===== config.mk =====
export PLATFORM = ihp-sg13g2
export DESIGN_NAME = debounced_counter_display
export DESIGN_NICKNAME = d
export VERILOG_FILES = /design/src/rtl/debounced_counter_display_pkg.sv /design/src/rtl/debounced_counter_display_button_debouncer.sv /design/src/rtl/debounced_counter_display.sv
export SDC_FILE = /design/constraint.sdc
export NUM_CORES = 1
export LEC_CHECK = 0
export ABC_AREA = 1
export CORE_MARGIN = 20
export CORE_UTILIZATION = 40
export CTS_BUF_LIST = sg13g2_buf_16
export CTS_CLUSTER_DIAMETER = 80
export CTS_CLUSTER_SIZE = 8
export DETAILED_ROUTE_END_ITERATION = 8
export DONT_BUFFER_PORTS = 1
export GPL_TIMING_DRIVEN = 0
export PLACE_DENSITY = 0.65
export SLEW_MARGIN = 20
export SYNTH_ARGS = -nofsm -noshare
export SYNTH_HDL_FRONTEND = slang
export SYNTH_SLANG_ARGS = --single-unit
export TNS_END_PERCENT = 20

===== constraint.sdc =====
create_clock -name clk -period 5.9 [get_ports clk]
set_input_delay 0.885 -clock clk [delete_from_list [all_inputs] [get_ports clk]]
set_output_delay 0.885 -clock clk [all_outputs]
set_load 0.02 [all_outputs]

===== src/rtl/debounced_counter_display_pkg.sv =====
// Shared constants for the debounced counter display.
// Glyphs are {a,b,c,d,e,f,g}, active-low.
package debounced_counter_display_pkg;

  localparam logic [7:0] ANODE_OFF = 8'hFF;

  localparam logic [6:0] SEG_0 = 7'b0000001;
  localparam logic [6:0] SEG_1 = 7'b1001111;
  localparam logic [6:0] SEG_2 = 7'b0010010;
  localparam logic [6:0] SEG_3 = 7'b0000110;
  localparam logic [6:0] SEG_4 = 7'b1001100;
  localparam logic [6:0] SEG_5 = 7'b0100100;
  localparam logic [6:0] SEG_6 = 7'b0100000;
  localparam logic [6:0] SEG_7 = 7'b0001111;
  localparam logic [6:0] SEG_8 = 7'b0000000;
  localparam logic [6:0] SEG_9 = 7'b0000100;
  localparam logic [6:0] SEG_A = 7'b0001000;
  localparam logic [6:0] SEG_B = 7'b1100000;
  localparam logic [6:0] SEG_C = 7'b0110001;
  localparam logic [6:0] SEG_D = 7'b1000010;
  localparam logic [6:0] SEG_E = 7'b0110000;
  localparam logic [6:0] SEG_F = 7'b0111000;

  function automatic logic [6:0] hex_glyph(
    input logic [3:0] v
  );
    logic [6:0] s;
    unique case (v)
      4'h0: s = SEG_0;
      4'h1: s = SEG_1;
      4'h2: s = SEG_2;
      4'h3: s = SEG_3;
      4'h4: s = SEG_4;
      4'h5: s = SEG_5;
      4'h6: s = SEG_6;
      4'h7: s = SEG_7;
      4'h8: s = SEG_8;
      4'h9: s = SEG_9;
      4'hA: s = SEG_A;
      4'hB: s = SEG_B;
      4'hC: s = SEG_C;
      4'hD: s = SEG_D;
      4'hE: s = SEG_E;
      default: s = SEG_F;
    endcase
    return s;
  endfunction

endpackage


===== src/rtl/debounced_counter_display_button_debouncer.sv =====
// Button debouncer: 2-flop sync, stability tally,
// and a one-cycle pulse on each accepted press.
module button_debouncer
  import debounced_counter_display_pkg::*;
#(
  parameter int DEBOUNCE_TICKS = 1_000_000
) (
  input  logic clk,
  input  logic rst,
  input  logic raw,
  output logic press
);

  localparam int TW = $clog2(DEBOUNCE_TICKS + 1);
  localparam logic [TW-1:0] LAST =
    TW'(DEBOUNCE_TICKS - 1);

  logic [1:0]    sync;
  logic          stable;
  logic [TW-1:0] tally;

  // bring the raw button into the clk domain
  always_ff @(posedge clk or posedge rst) begin
    if (rst) sync <= '0;
    else     sync <= {sync[0], raw};
  end

  // accept a new level after an unbroken run of disagreement
  always_ff @(posedge clk or posedge rst) begin
    if (rst) begin
      stable <= 1'b0;
      tally  <= '0;
      press  <= 1'b0;
    end else begin
      press <= 1'b0;
      if (sync[1] != stable) begin
        if (tally == LAST) begin
          stable <= sync[1];
          tally  <= '0;
          press  <= sync[1];
        end else begin
          tally <= tally + TW'(1);
        end
      end else begin
        tally <= '0;
      end
    end
  end

endmodule


===== src/rtl/debounced_counter_display.sv =====
// Up/down step counter driven by a debounced button,
// shown on a multiplexed active-low 7-segment display.
module debounced_counter_display
  import debounced_counter_display_pkg::*;
#(
  parameter int DIGITS         = 8,
  parameter int DEBOUNCE_TICKS = 1_000_000,
  parameter int REFRESH_TICKS  = 100_000,
  parameter int SATURATE       = 0
) (
  input  logic                clk,
  input  logic                reset_button,
  input  logic                db_button,
  input  logic                sw_uhdl,
  input  logic                sw_clear,
  output logic [4*DIGITS-1:0] count,
  output logic                limit_pulse,
  output logic [7:0]          anode,
  output logic                a,
  output logic                b,
  output logic                c,
  output logic                d,
  output logic                e,
  output logic                f,
  output logic                g
);

  localparam int CW = 4 * DIGITS;
  localparam int IW = (DIGITS > 1) ? $clog2(DIGITS) : 1;
  localparam int RW = $clog2(REFRESH_TICKS + 1);
  localparam logic [CW-1:0] MAX = '1;
  localparam logic [IW-1:0] LAST_DIGIT = IW'(DIGITS - 1);
  localparam logic [RW-1:0] LAST_TICK =
    RW'(REFRESH_TICKS - 1);

  logic          press;
  logic [1:0]    up_sync;
  logic [1:0]    clr_sync;
  logic [RW-1:0] refresh;
  logic [IW-1:0] digit;
  logic [3:0]    nibble;

  button_debouncer #(
    .DEBOUNCE_TICKS(DEBOUNCE_TICKS)
  ) u_button (
    .clk  (clk),
    .rst  (reset_button),
    .raw  (db_button),
    .press(press)
  );

  // synchronise the static switches
  always_ff @(posedge clk or posedge reset_button) begin
    if (reset_button) begin
      up_sync  <= '0;
      clr_sync <= '0;
    end else begin
      up_sync  <= {up_sync[0], sw_uhdl};
      clr_sync <= {clr_sync[0], sw_clear};
    end
  end

  // step the count; clear overrides any press
  always_ff @(posedge clk or posedge reset_button) begin
    if (reset_button) begin
      count       <= '0;
      limit_pulse <= 1'b0;
    end else begin
      limit_pulse <= 1'b0;
      if (clr_sync[1]) begin
        count <= '0;
      end else if (press) begin
        if (up_sync[1]) begin
          if (count == MAX) begin
            limit_pulse <= 1'b1;
            if (SATURATE == 0) count <= '0;
          end else begin
            count <= count + CW'(1);
          end
        end else begin
          if (count == '0) begin
            limit_pulse <= 1'b1;
            if (SATURATE == 0) count <= MAX;
          end else begin
            count <= count - CW'(1);
          end
        end
      end
    end
  end

  // scan through the active digits
  always_ff @(posedge clk or posedge reset_button) begin
    if (reset_button) begin
      refresh <= '0;
      digit   <= '0;
    end else if (refresh == LAST_TICK) begin
      refresh <= '0;
      if (digit == LAST_DIGIT) digit <= '0;
      else                     digit <= digit + IW'(1);
    end else begin
      refresh <= refresh + RW'(1);
    end
  end

  // decode the active digit straight from registered state
  always_comb begin
    anode  = ANODE_OFF ^ (8'(1) << digit);
    nibble = 4'(count >> {digit, 2'b00});
    {a, b, c, d, e, f, g} = hex_glyph(nibble);
  end

endmodule


**Word level (Yosys, flattened, before mapping)**

Memory sizes are Yosys's and may differ from the RTL's.
Cells that the tools add are included.
Widths: inputs -> output; s select.

- Output and inout port bits: 48
- Input bits: 5
- Memory bits (read-only): 112
- Word-level logic and storage cells: 43
- Flip-flop bits (word level): 81
- Memories kept: 1

- Reduce and logical (&&, ||, !) cells: 3
- Eq/ne operators: 5
- Muxes and demuxes: 16
- Add/sub/neg operators: 5
- Bitwise gates (word level): 1
- Shift operators: 2

Memories:

| memory | words | width | read ports | clocked after memory_dff | write ports | RTL line | RTL |
|---|---|---|---|---|---|---|---|
| (name not given) | 16 | 7 | 1 | 0 | 0 | debounced_counter_display_pkg.sv:28 | `unique case (v)` |

Operator list:

| cell | count |
|---|---|
| $mux 32 | 5 |
| $mux 20 | 2 |
| $add 32x1->32 const B | 1 |
| $eq 32x32->1 const B | 1 |
| $logic_not 32->1 | 1 |
| $shr 32x5->4 | 1 |
| $sub 32x1->32 const B | 1 |
| $add 20x1->20 const B | 1 |
| $eq 20x20->1 const B | 1 |
| $add 17x1->17 const B | 1 |
| $eq 17x17->1 const B | 1 |
| $mux 17 | 1 |
| $not 8->8 | 1 |
| $shl 1x3->8 const A | 1 |
| $mux 1 | 7 |
| $add 3x1->3 const B | 1 |
| $eq 3x3->1 const B | 1 |
| $mux 3 | 1 |
| $reduce_and 2->1 | 1 |
| $reduce_bool 2->1 | 1 |
| $ne 1x1->1 | 1 |

**Longest topological paths before layout**

Gate-level depths: netlist (run 1).

- Word-level depth: 5
- Gate-level depth with buffers: 15
- Depth with buffers taken out: 15

**Hierarchy**

Synthesis (run 1) repeated with hierarchy kept, for this count alone.

- Cells, all modules: 637
- Area, all modules: 8,734.1 sq um

Modules (own cells, without submodules):

| module | seq. area each (sq um) | cells an instance | times used | area each (sq um) |
|---|---|---|---|---|
| debounced_counter_display | 2,792.4 | 520 | 1 | 6,790.9 |
| button_debouncer | 1,175.7 | 117 | 1 | 1,943.2 |

**Worst setup path after synthesis (run 1)**

OpenSTA, ideal clock, no wires.

- Path kind: flip-flop to output port
- Start: register digit[0]
- End: output port d
- Setup slack: 3,784 ps
- Cell stages (with the launch flop): 11
- Path buffers: 1
- Required time: 5,015 ps
- Arrival: 1,231 ps
- Cell sequence: dfrbpq_1 > inv_1 > nor2_1 > buf_1 > a221oi_1 > and2_1 > a21oi_1 > inv_1 > nor2_1 > a21oi_1 > o21ai_1

- Cells in the longest elaborated chain, start to end: 2

RTL lines:

| item | RTL line | RTL |
|---|---|---|
| start: declaration | debounced_counter_display.sv:40 | `logic [IW-1:0] digit;` |
| start signal: assignment | debounced_counter_display.sv:100 | `else digit <= digit + IW'(1);` |
| $shr 32x5->4 | debounced_counter_display.sv:109 | `nibble = 4'(count >> {digit, 2'b00});` |
| $mem_v2 16x7 | n/a |  |
| end: declaration | debounced_counter_display.sv:22 | `output logic d,` |

Every way passes these cells.

**Final worst setup path (run 1)**

- Start: register digit[0]
- End: output port b

- Cells in the longest elaborated chain, start to end: 2

RTL lines:

| item | RTL line | RTL |
|---|---|---|
| $shr 32x5->4 | debounced_counter_display.sv:109 |  |
| $mem_v2 16x7 | n/a |  |
| end: declaration | debounced_counter_display.sv:20 | `output logic b,` |

Every way passes these cells.

==> reports/metrics.yaml, run 1 <==
timing:
  max-slew-margin-rel: 0.843
  drv_fanout: 1
  finalSetupViolCount: 0
  hold_viol: 0
  fin_skew_ns: 0.00734
  rsz0062_at_grt: "no"
  fmax_mhz: 355
  setup_slack_ns: 3.09
  setup-tns-final_ns: 0
  post-route-period-util: 0.477
  final-max-slew-violation-count: 0
  min_period_ns: 2.81
  worst_slew_pin_slew_ns: 0.394
finish:
  layout.nets: 700
  fill_cells: 1300
  final_common_cell: "inv_1"
  seq_area_sq_um: 3970
  drive_gt1_frac: 0.103
  syn_to_final_growth_pct: 11.6
  multi_input_area_sq_um: 4220
  diodes: 0
  layout_common_cells: "97 x inv_1, 88 x nand2_1, 81 x dfrbpq_1"
synthesis:
  ys_warn_count: 1
  synth-seq-cells: 81
  yosysTopAreaCellShare: 0.441
  yosysUniqueCellTypes: 29
  synthCells: 649
  syn_area_per_cell_sq_um: 13.9
  ys_top_cells_by_area: "dfrbpq_1 44%, nand2_1 7.1%, o21ai_1 5.4%"
  yosys.area.top_type: "dfrbpq_1"
  synth.cell_area_sq_um: 9010
  synth-seq-area-share: 0.441
  syn_nets: 654
floorplan:
  taps: 0
  boundaryPins: 53
  fp-row-count: 38
  start_util: 0.419
  placeableCoreArea_sq_um: 21500
  dieHeight_um: 190
  die_w_um: 190
  die_area_sq_um: 36100
worst_setup_path:
  startpoint_type: "register"
  worstPathRequired_ns: 5.02
  endpoint_kind: "output pin"
  cp_max_fo: 8
  crit_start: "digit[0]"
  regToRegStartpoint: "count[2]"
  crit_arrival_ns: 1.93
  path_class: "reg -> out"
cts:
  postCtsSetupRepairBufs: 0
  cts_buffers: 17
  clock_latency_ns: 0.22
  cts-root-buf: "buf_16"
  h-tree-depth: 4
  clock-sinks: 81
  cts_resized: 0
  clockBufferDepth: 2
  postCtsHoldBufs: 0
  clkTransAtPathRegs_ns: 0.02
  cts_tree: "built"
route:
  vias_per_cell: 6.67
  drc: 0
  wl_per_cell_um: 26.6
  first_pass_iters: 4
  routed_wl_mm: 18.9
  num_vias: 4721
  postRouteAntennaNets: 0
  drtIter0Drc: 334
global_routing:
  grt_pass1_vias: 4590
  antenna_found_initial: 0
  grt_pass1_wl_mm: 29.8
  grt_max_degree: 17
  gr-usage-all-layers: 0.0716
  grt_overflow_total: 0
run_status:
  violations: "fanout limit"
  status: "finished, violations left"
power_and_ir_drop:
  irDropWorstVdd_v: 0.00156
  power_density_nw_per_um2: 138
  p_leak_nw: 764
placed_design:
  dp_slack_ns: 3.34
  gp_congestion: 0.507
  port_buffers: 0
  hpwl_mm: 14.7
worst_hold_path:
  hold_start: "u_button.sync[0]"
  hold_class: "reg -> reg"
run:
  maxCapViolCount: 0
-- report_power, final --
| part | switching, mW | internal, mW | total [mW] |
|---|---|---|---|
| logic | 0.0202 | 0.00580 | 0.0261 |
| registers | 0.00116 | 0.743 | 0.744 |
| clock network | 0.191 | 0.423 | 0.615 |
-- through the flow --
stage | cell area [sq um] | utilization | hold WS [ns] | power (mW) | std cells
5_1_grt | 10100 | 0.467 | 0.200 | 1.42 | 708
4_1_cts | 10100 | 0.467 | 0.191 | 1.39 | 708
2_1_floorplan | 9010 | - | 0.184 | 0.767 | 649
3_3_place_gp | 9010 | 0.419 | 0.187 | 0.775 | 649
6_report | 10100 | 0.467 | 0.191 | 1.39 | 708
3_5_place_dp | 9200 | 0.428 | 0.184 | 0.776 | 676
-- per-layer routing --
metal	wire, um	GRT usage
Metal3	8370	0.115
Metal5	30	0
Metal4	1060	0.00321
Metal2	9390	0.175
-- synth_stat cells (all sizes together) --
library cell and n:
a21oi 50, a221oi 5, a22oi 8, and2 6, and3 13, buf 24, dfrbpq 81, inv 86
nand2 103, nand2b 5, nand3 42, nand3b 3, nand4 9, nor2 74, nor2b 11, nor3 54
nor4 5, o21ai 54, or2 2, xnor2 10, xor2 4
-- cells by family after synthesis --
kind of cell           Yosys count  share of synthesized area
buffers and inverters          110                     0.0905
flip-flops                      81                      0.441
AO/OA/AOI/OAI                  117                      0.122
XOR/XNOR                        14                     0.0226
AND/OR/NAND/NOR                327                      0.324
-- final cells by class --
cell class,instances,share of cell area
Sequential cell,81,0.395
Inverter,86,0.0473
Timing Repair Buffer,27,0.0195
Clock inverter,15,0.00812
Buffer,24,0.0337
Clock buffer,17,0.0767
Multi-Input combinational cell,458,0.420
-- flip-flops by register name (all words and copies together) (netlist names) --
register	count
u_button.press	1
u_button.tally	20
count	32
digit	3
limit_pulse	1
u_button.sync	2
up_sync	2
refresh	17
clr_sync	2
u_button.stable	1
-- worst max-delay path: stages, from the launching register on --
cell and delay (ns):
dfrbpq_1 0.21, inv_1 0.08, nor2_1 0.11, buf_1 0.12, buf_1 0.18, a221oi_1 0.12
and2_1 0.10, a21oi_1 0.23, inv_1 0.17, o21ai_1 0.10, o21ai_1 0.07, a21oi_1 0.21
-- final timing paths --
kind / depth (start not counted) / end / slack, ns
max: 11 / b / 3.09
min: 0 / u_button.sync[1] / 0.19
max reg2reg: 15 / count[31] / 3.73
min reg2reg: 0 / u_button.sync[1] / 0.19
max in group asynchronous: 5 / u_button.tally[3] / 4.06
min in group asynchronous: 3 / u_button.tally[18] / 1.18
(Power assumes the default switching activity.)
==> run 2: changes to the inputs <==
--- a/config.mk
+++ b/config.mk
@@ -14,7 +14,7 @@
 export DETAILED_ROUTE_END_ITERATION = 8
 export DONT_BUFFER_PORTS = 1
 export GPL_TIMING_DRIVEN = 0
-export PLACE_DENSITY = 0.65
+export PLACE_DENSITY = 0.67
 export SLEW_MARGIN = 20
 export SYNTH_ARGS = -nofsm -noshare
 export SYNTH_HDL_FRONTEND = slang
==> constraint.sdc (replaced) <==
create_clock -name clk -period 2.4 [get_ports clk]
set_input_delay 0.36 -clock clk [delete_from_list [all_inputs] [get_ports clk]]
set_output_delay 0.36 -clock clk [all_outputs]
set_load 0.02 [all_outputs]
==> run 2 against run 1 <==
Critical endpoint is now d. Non-clock buffer count unchanged. Die area unchanged. Register-to-register slack got worse by 3.5 ns. Highest routed layer unchanged. The flow still finishes with violations (fanout limit).
==> reports/metrics.yaml, run 2 (synthesis results as in run 1) <==
worst_setup_path:
  path_class: "reg -> out"
  path_depth: 11
  worstPathCellList: "inv_1 > nor2_1 > buf_1 > buf_1 > a221oi_1 > and2_1 > a21oi_2 > inv_1 > nor2_1 > a21oi_1 > o21ai_1"
  worst-path-buf-inv: 4
  startpoint_type: "register"
  reg2reg_to: "count[20]"
  endpoint_kind: "output pin"
  crit_family: "compound AO/OA/AOI/OAI gates"
  worstPathRequired_ns: 2.04
  regToRegStartpoint: "count[2]"
  worst_r2r_path_depth: 12
  crit_arrival_ns: 1.85
  critPathMaxStageDelay_ns: 0.24
  cp_max_fo: 8
  crit_slowest_cell: "o21ai_1"
  r2r_slack_ns: 0.26
finish:
  reg_top3: "count: 32 flops, u_button.tally: 20 flops, refresh: 17 flops"
  diodes: 0
  layout_common_cells: "96 x inv_1, 88 x nand2_1, 81 x dfrbpq_1"
  syn_to_final_growth_pct: 11.8
  drive_gt1_frac: 0.107
  fill_cells: 1309
  regMostFlops: "count"
  largest_reg_flops: 32
  final_common_cell: "inv_1"
  utilization: 0.468
  layout.nets: 700
  design_area_sq_um: 10100
cts:
  cts_buffers: 17
  clkTransAtPathRegs_ns: 0.03
  clockBufferDepth: 2
  clock_latency_ns: 0.22
  clock-sinks: 81
  postCtsSetupRepairBufs: 0
  cts-root-buf: "buf_16"
  cts_tree: "built"
  h-tree-depth: 4
  postCtsHoldBufs: 0
run_status:
  status: "finished, violations left"
  violations: "fanout limit"
timing:
  setup_slack_ns: 0.187
  final-max-slew-violation-count: 0
  rsz0062_at_grt: "no"
  post-route-period-util: 0.922
  hold_viol: 0
  fin_skew_ns: 0.00952
  min_period_ns: 2.21
  finalSetupViolCount: 0
  worst_slew_pin_slew_ns: 0.331
  fmax_mhz: 452
  max-slew-margin-rel: 0.868
  setup-tns-final_ns: 0
  drv_fanout: 1
global_routing:
  grt_util_metal2: 0.188
  grt_pass1_wl_mm: 30.7
  grtUsagemetal3: 0.112
  grt_pass1_vias: 4684
  grt_overflow_total: 0
  gr-usage-all-layers: 0.0737
  antenna_found_initial: 0
  grt_max_degree: 17
  metal4_usage: 0.00420
  busiest_layer: "Metal2"
power_and_ir_drop:
  p_leak_nw: 762
  irDropWorstVdd_v: 0.00913
  power_density_nw_per_um2: 338
  finalPower_mw: 3.40
placed_design:
  port_buffers: 0
  gp_congestion: 0.505
  placed_cell_area_sq_um: 9200
  dp_slack_ns: 0.264
  hpwl_mm: 14.8
route:
  first_pass_iters: 5
  num_vias: 4725
  drc: 0
  routed_wl_mm: 19.1
  postRouteAntennaNets: 0
  vias_per_cell: 6.67
  drtIter0Drc: 325
  wl_per_cell_um: 27.0
worst_hold_path:
  hold_start: "db_button"
  hold_depth: 0
  min_to: "u_button.sync[0]"
  hold_class: "in -> reg"
floorplan:
  start_util: 0.419
  placeableCoreArea_sq_um: 21500
  die_w_um: 190
  fp-row-count: 38
  taps: 0
  die_area_sq_um: 36100
  boundaryPins: 53
  dieHeight_um: 190
run:
  maxCapViolCount: 0
==> run 2: worst max-delay path by stage <==
stage / from / to / slack, ns
global placement: reset_button / count[15] / -0.1
CTS: digit[0] / b / 0.10
floorplan: reset_button / clr_sync[0] / 0.43
global route: count[2] / count[26] / 0.004
finish: digit[0] / d / 0.19
detailed placement: count[2] / limit_pulse / 0.26
==> run 2: repair_timing <==
item	CTS	global route
hold endpoints to repair	0	0
setup endpoints to repair	0	5
gates resized for setup	0	3
==> run 2: power by group <==
part	switching, mW	internal [mW]
clock	0.470	1.04
sequential	0.00287	1.83
combinational	0.0500	0.0143
total	0.523	2.88
==> run 2: per-layer routing <==
layer   share of wire  wire length [um]
Metal5         0.0037                71
Metal4          0.066              1260
Metal3           0.43              8180
Metal2           0.50              9600
==> run 2: worst reg2reg max path, stage delays in order (launching register included) <==
cell and delay, ns:
dfrbpq_1 0.25, buf_8 0.11, buf_1 0.17, inv_1 0.06, nor3_1 0.15, nand3_1 0.15
nor3_1 0.22, nand2_1 0.14, nor3_2 0.13, nand3_1 0.19, o21ai_1 0.21, a21oi_1 0.11
nor3_1 0.11
==> run 2: stage by stage <==
step	cells	hold WS, ns
after floorplan	649	0.184
after global placement	649	0.188
after detailed placement	676	0.187
after CTS	708	0.153
after global routing	708	0.154
final	708	0.178
==> run 2: layout make-up <==
cell class              count  area (sq um)  area share
plain buffers              24           339      0.0337
clock buffers              17           771      0.0766
clock inverters            15          81.6     0.00811
inverters                  86           477      0.0474
multi-input cells         458          4230       0.421
flip-flops and latches     81          3970       0.394
repair buffers             27           196      0.0195
==> run 3: changes to the inputs <==
--- a/config.mk
+++ b/config.mk
@@ -8,7 +8,7 @@
 export ABC_AREA = 1
 export CORE_MARGIN = 20
 export CORE_UTILIZATION = 40
-export CTS_BUF_LIST = sg13g2_buf_16
+export CTS_BUF_LIST = sg13g2_buf_4
 export CTS_CLUSTER_DIAMETER = 80
 export CTS_CLUSTER_SIZE = 8
 export DETAILED_ROUTE_END_ITERATION = 8
==> run 3 against run 2 <==
The run still ends with fanout limit unresolved. Design area down 5.2%. Register-to-register slack about the same. Fmax about the same. Clock skew about the same. Global-route usage down 0.15 points. Worst setup slack better by 0.0011 ns. Critical path depth up 1. Combinational power about the same. First-iteration DRC count up 4.3%. Final cell count unchanged. Critical path type unchanged. Largest power group unchanged.
==> reports/metrics.yaml, run 3 (synthesis results as in run 1) <==
route:
  wl_metal2_mm: 9.38
  vias_per_cell: 6.73
  top_layer_used: "Metal5"
  num_vias: 4763
  wl_per_cell_um: 26.6
  drtIter0Drc: 339
  routed_wl_mm: 18.8
  wl_metal3_mm: 8.11
  metal4_wirelength_mm: 1.21
  postRouteAntennaNets: 0
  drc: 0
  first_pass_iters: 4
floorplan:
  fp-row-count: 38
  dieHeight_um: 190
  start_util: 0.419
  die_w_um: 190
  boundaryPins: 53
  taps: 0
  die_area_sq_um: 36100
  placeableCoreArea_sq_um: 21500
worst_setup_path:
  reg2reg_to: "limit_pulse"
  cp_max_fo: 8
  crit_arrival_ns: 1.85
  worst-path-buf-inv: 3
  endpoint_kind: "output pin"
  cpMostUsedCell: "nor2_1"
  worstPathRequired_ns: 2.04
  regToRegStartpoint: "count[2]"
  crit_family: "simple AND/OR/NAND/NOR gates"
  startpoint_type: "register"
  worstPathCellList: "inv_1 > nor2_1 > buf_1 > buf_2 > a221oi_1 > o21ai_1 > nand2_1 > nor2_1 > nor2_1 > nor2_1 > o21ai_1 > o21ai_1"
  path_class: "reg -> out"
  critPathMaxStageDelay_ns: 0.22
  worst_r2r_path_depth: 13
  r2r_slack_ns: 0.25
  crit_slowest_cell: "dfrbpq_1"
finish:
  drive_gt1_frac: 0.110
  layout.nets: 700
  regMostFlops: "count"
  largest_reg_flops: 32
  seq_area_sq_um: 3970
  reg_top3: "count: 32 flops, u_button.tally: 20 flops, refresh: 17 flops"
  diodes: 0
  utilization: 0.444
  layout_common_cells: "96 x inv_1, 88 x nand2_1, 81 x dfrbpq_1"
  syn_to_final_growth_pct: 6.00
  final_common_cell: "inv_1"
  multi_input_area_sq_um: 4230
  fill_cells: 1361
run:
  maxCapViolCount: 0
run_status:
  status: "finished, violations left"
  violations: "fanout limit"
global_routing:
  grt_pass1_wl_mm: 30.1
  grt_pass1_vias: 4654
  antenna_found_initial: 0
  grt_max_degree: 17
  grt_overflow_total: 0
  gr-usage-all-layers: 0.0722
worst_hold_path:
  hold_start: "db_button"
  min_to: "u_button.sync[0]"
  hold_class: "in -> reg"
  hold_depth: 0
timing:
  hold_viol: 0
  setup-tns-final_ns: 0
  drv_fanout: 1
  fin_skew_ns: 0.00902
  fmax_mhz: 452
  rsz0062_at_grt: "no"
  finalSetupViolCount: 0
  worst_slew_pin_slew_ns: 0.334
  min_period_ns: 2.21
  max-slew-margin-rel: 0.867
  post-route-period-util: 0.921
  final-max-slew-violation-count: 0
cts:
  postCtsHoldBufs: 0
  cts-root-buf: "buf_4"
  h-tree-depth: 4
  clockBufferDepth: 2
  clkTransAtPathRegs_ns: 0.05
  postCtsSetupRepairBufs: 0
  cts_buffers: 17
  clock-sinks: 81
  cts_tree: "built"
  clock_latency_ns: 0.30
power_and_ir_drop:
  power_density_nw_per_um2: 262
  irDropWorstVdd_v: 0.00504
  finalPower_mw: 2.50
  p_leak_nw: 774
placed_design:
  port_buffers: 0
  hpwl_mm: 14.8
  gp_congestion: 0.505
-- run 3: cell types whose count changed in the layout (fill, tap and decap cells not counted) --
cell	before	now
buf_1	40	38
buf_4	4	21
buf_2	0	2
buf_16	18	1
-- run 3: layout make-up --
type	count	share of cell area
repair buffers	27	0.0209
inverters	86	0.0500
clock buffers	17	0.0258
clock inverters	15	0.00855
multi-input cells	458	0.444
flip-flops and latches	81	0.416
plain buffers	24	0.0355
-- run 3: metal layers --
layer,vias to the layer above,track usage
Metal4,9,0.00223
Metal3,217,0.112
Metal2,2212,0.181
Metal1,2325,-
Metal5,-,0.00145
-- run 3: stage by stage --
| stage | cells | instance area (sq um) | setup slack (ns) | hold slack [ns] |
|---|---|---|---|---|
| CTS | 708 | 9530 | 0.0103 | 0.0743 |
| detailed placement | 676 | 9200 | 0.264 | 0.187 |
| finish | 708 | 9550 | 0.189 | 0.0968 |
| global placement | 649 | 9010 | -0.0999 | 0.188 |
| global route | 708 | 9550 | 0.00606 | 0.0439 |
| floorplan | 649 | 9010 | 0.428 | 0.184 |
-- run 3: timing repair --
action | 4_1_cts | 5_1_grt
hold endpoints to repair | 0 | 0
setup endpoints to repair | 0 | 7
gates resized for setup | 0 | 5
-- run 3: worst max path at each step --
stage	start	endpoint	slack, ns	cells after the start
2_1_floorplan	reset_button	clr_sync[0]	0.43	1
3_3_place_gp	reset_button	count[15]	-0.1	1
3_5_place_dp	count[2]	limit_pulse	0.26	13
4_1_cts	digit[0]	b	0.01	11
5_1_grt	digit[0]	d	0.006	12
6_report	digit[0]	d	0.19	12
-- run 3: report_power, final --
group | switching [mW] | internal (mW)
Combinational | 0.0498 | 0.0143
Clock | 0.339 | 0.277
Sequential | 0.00274 | 1.82
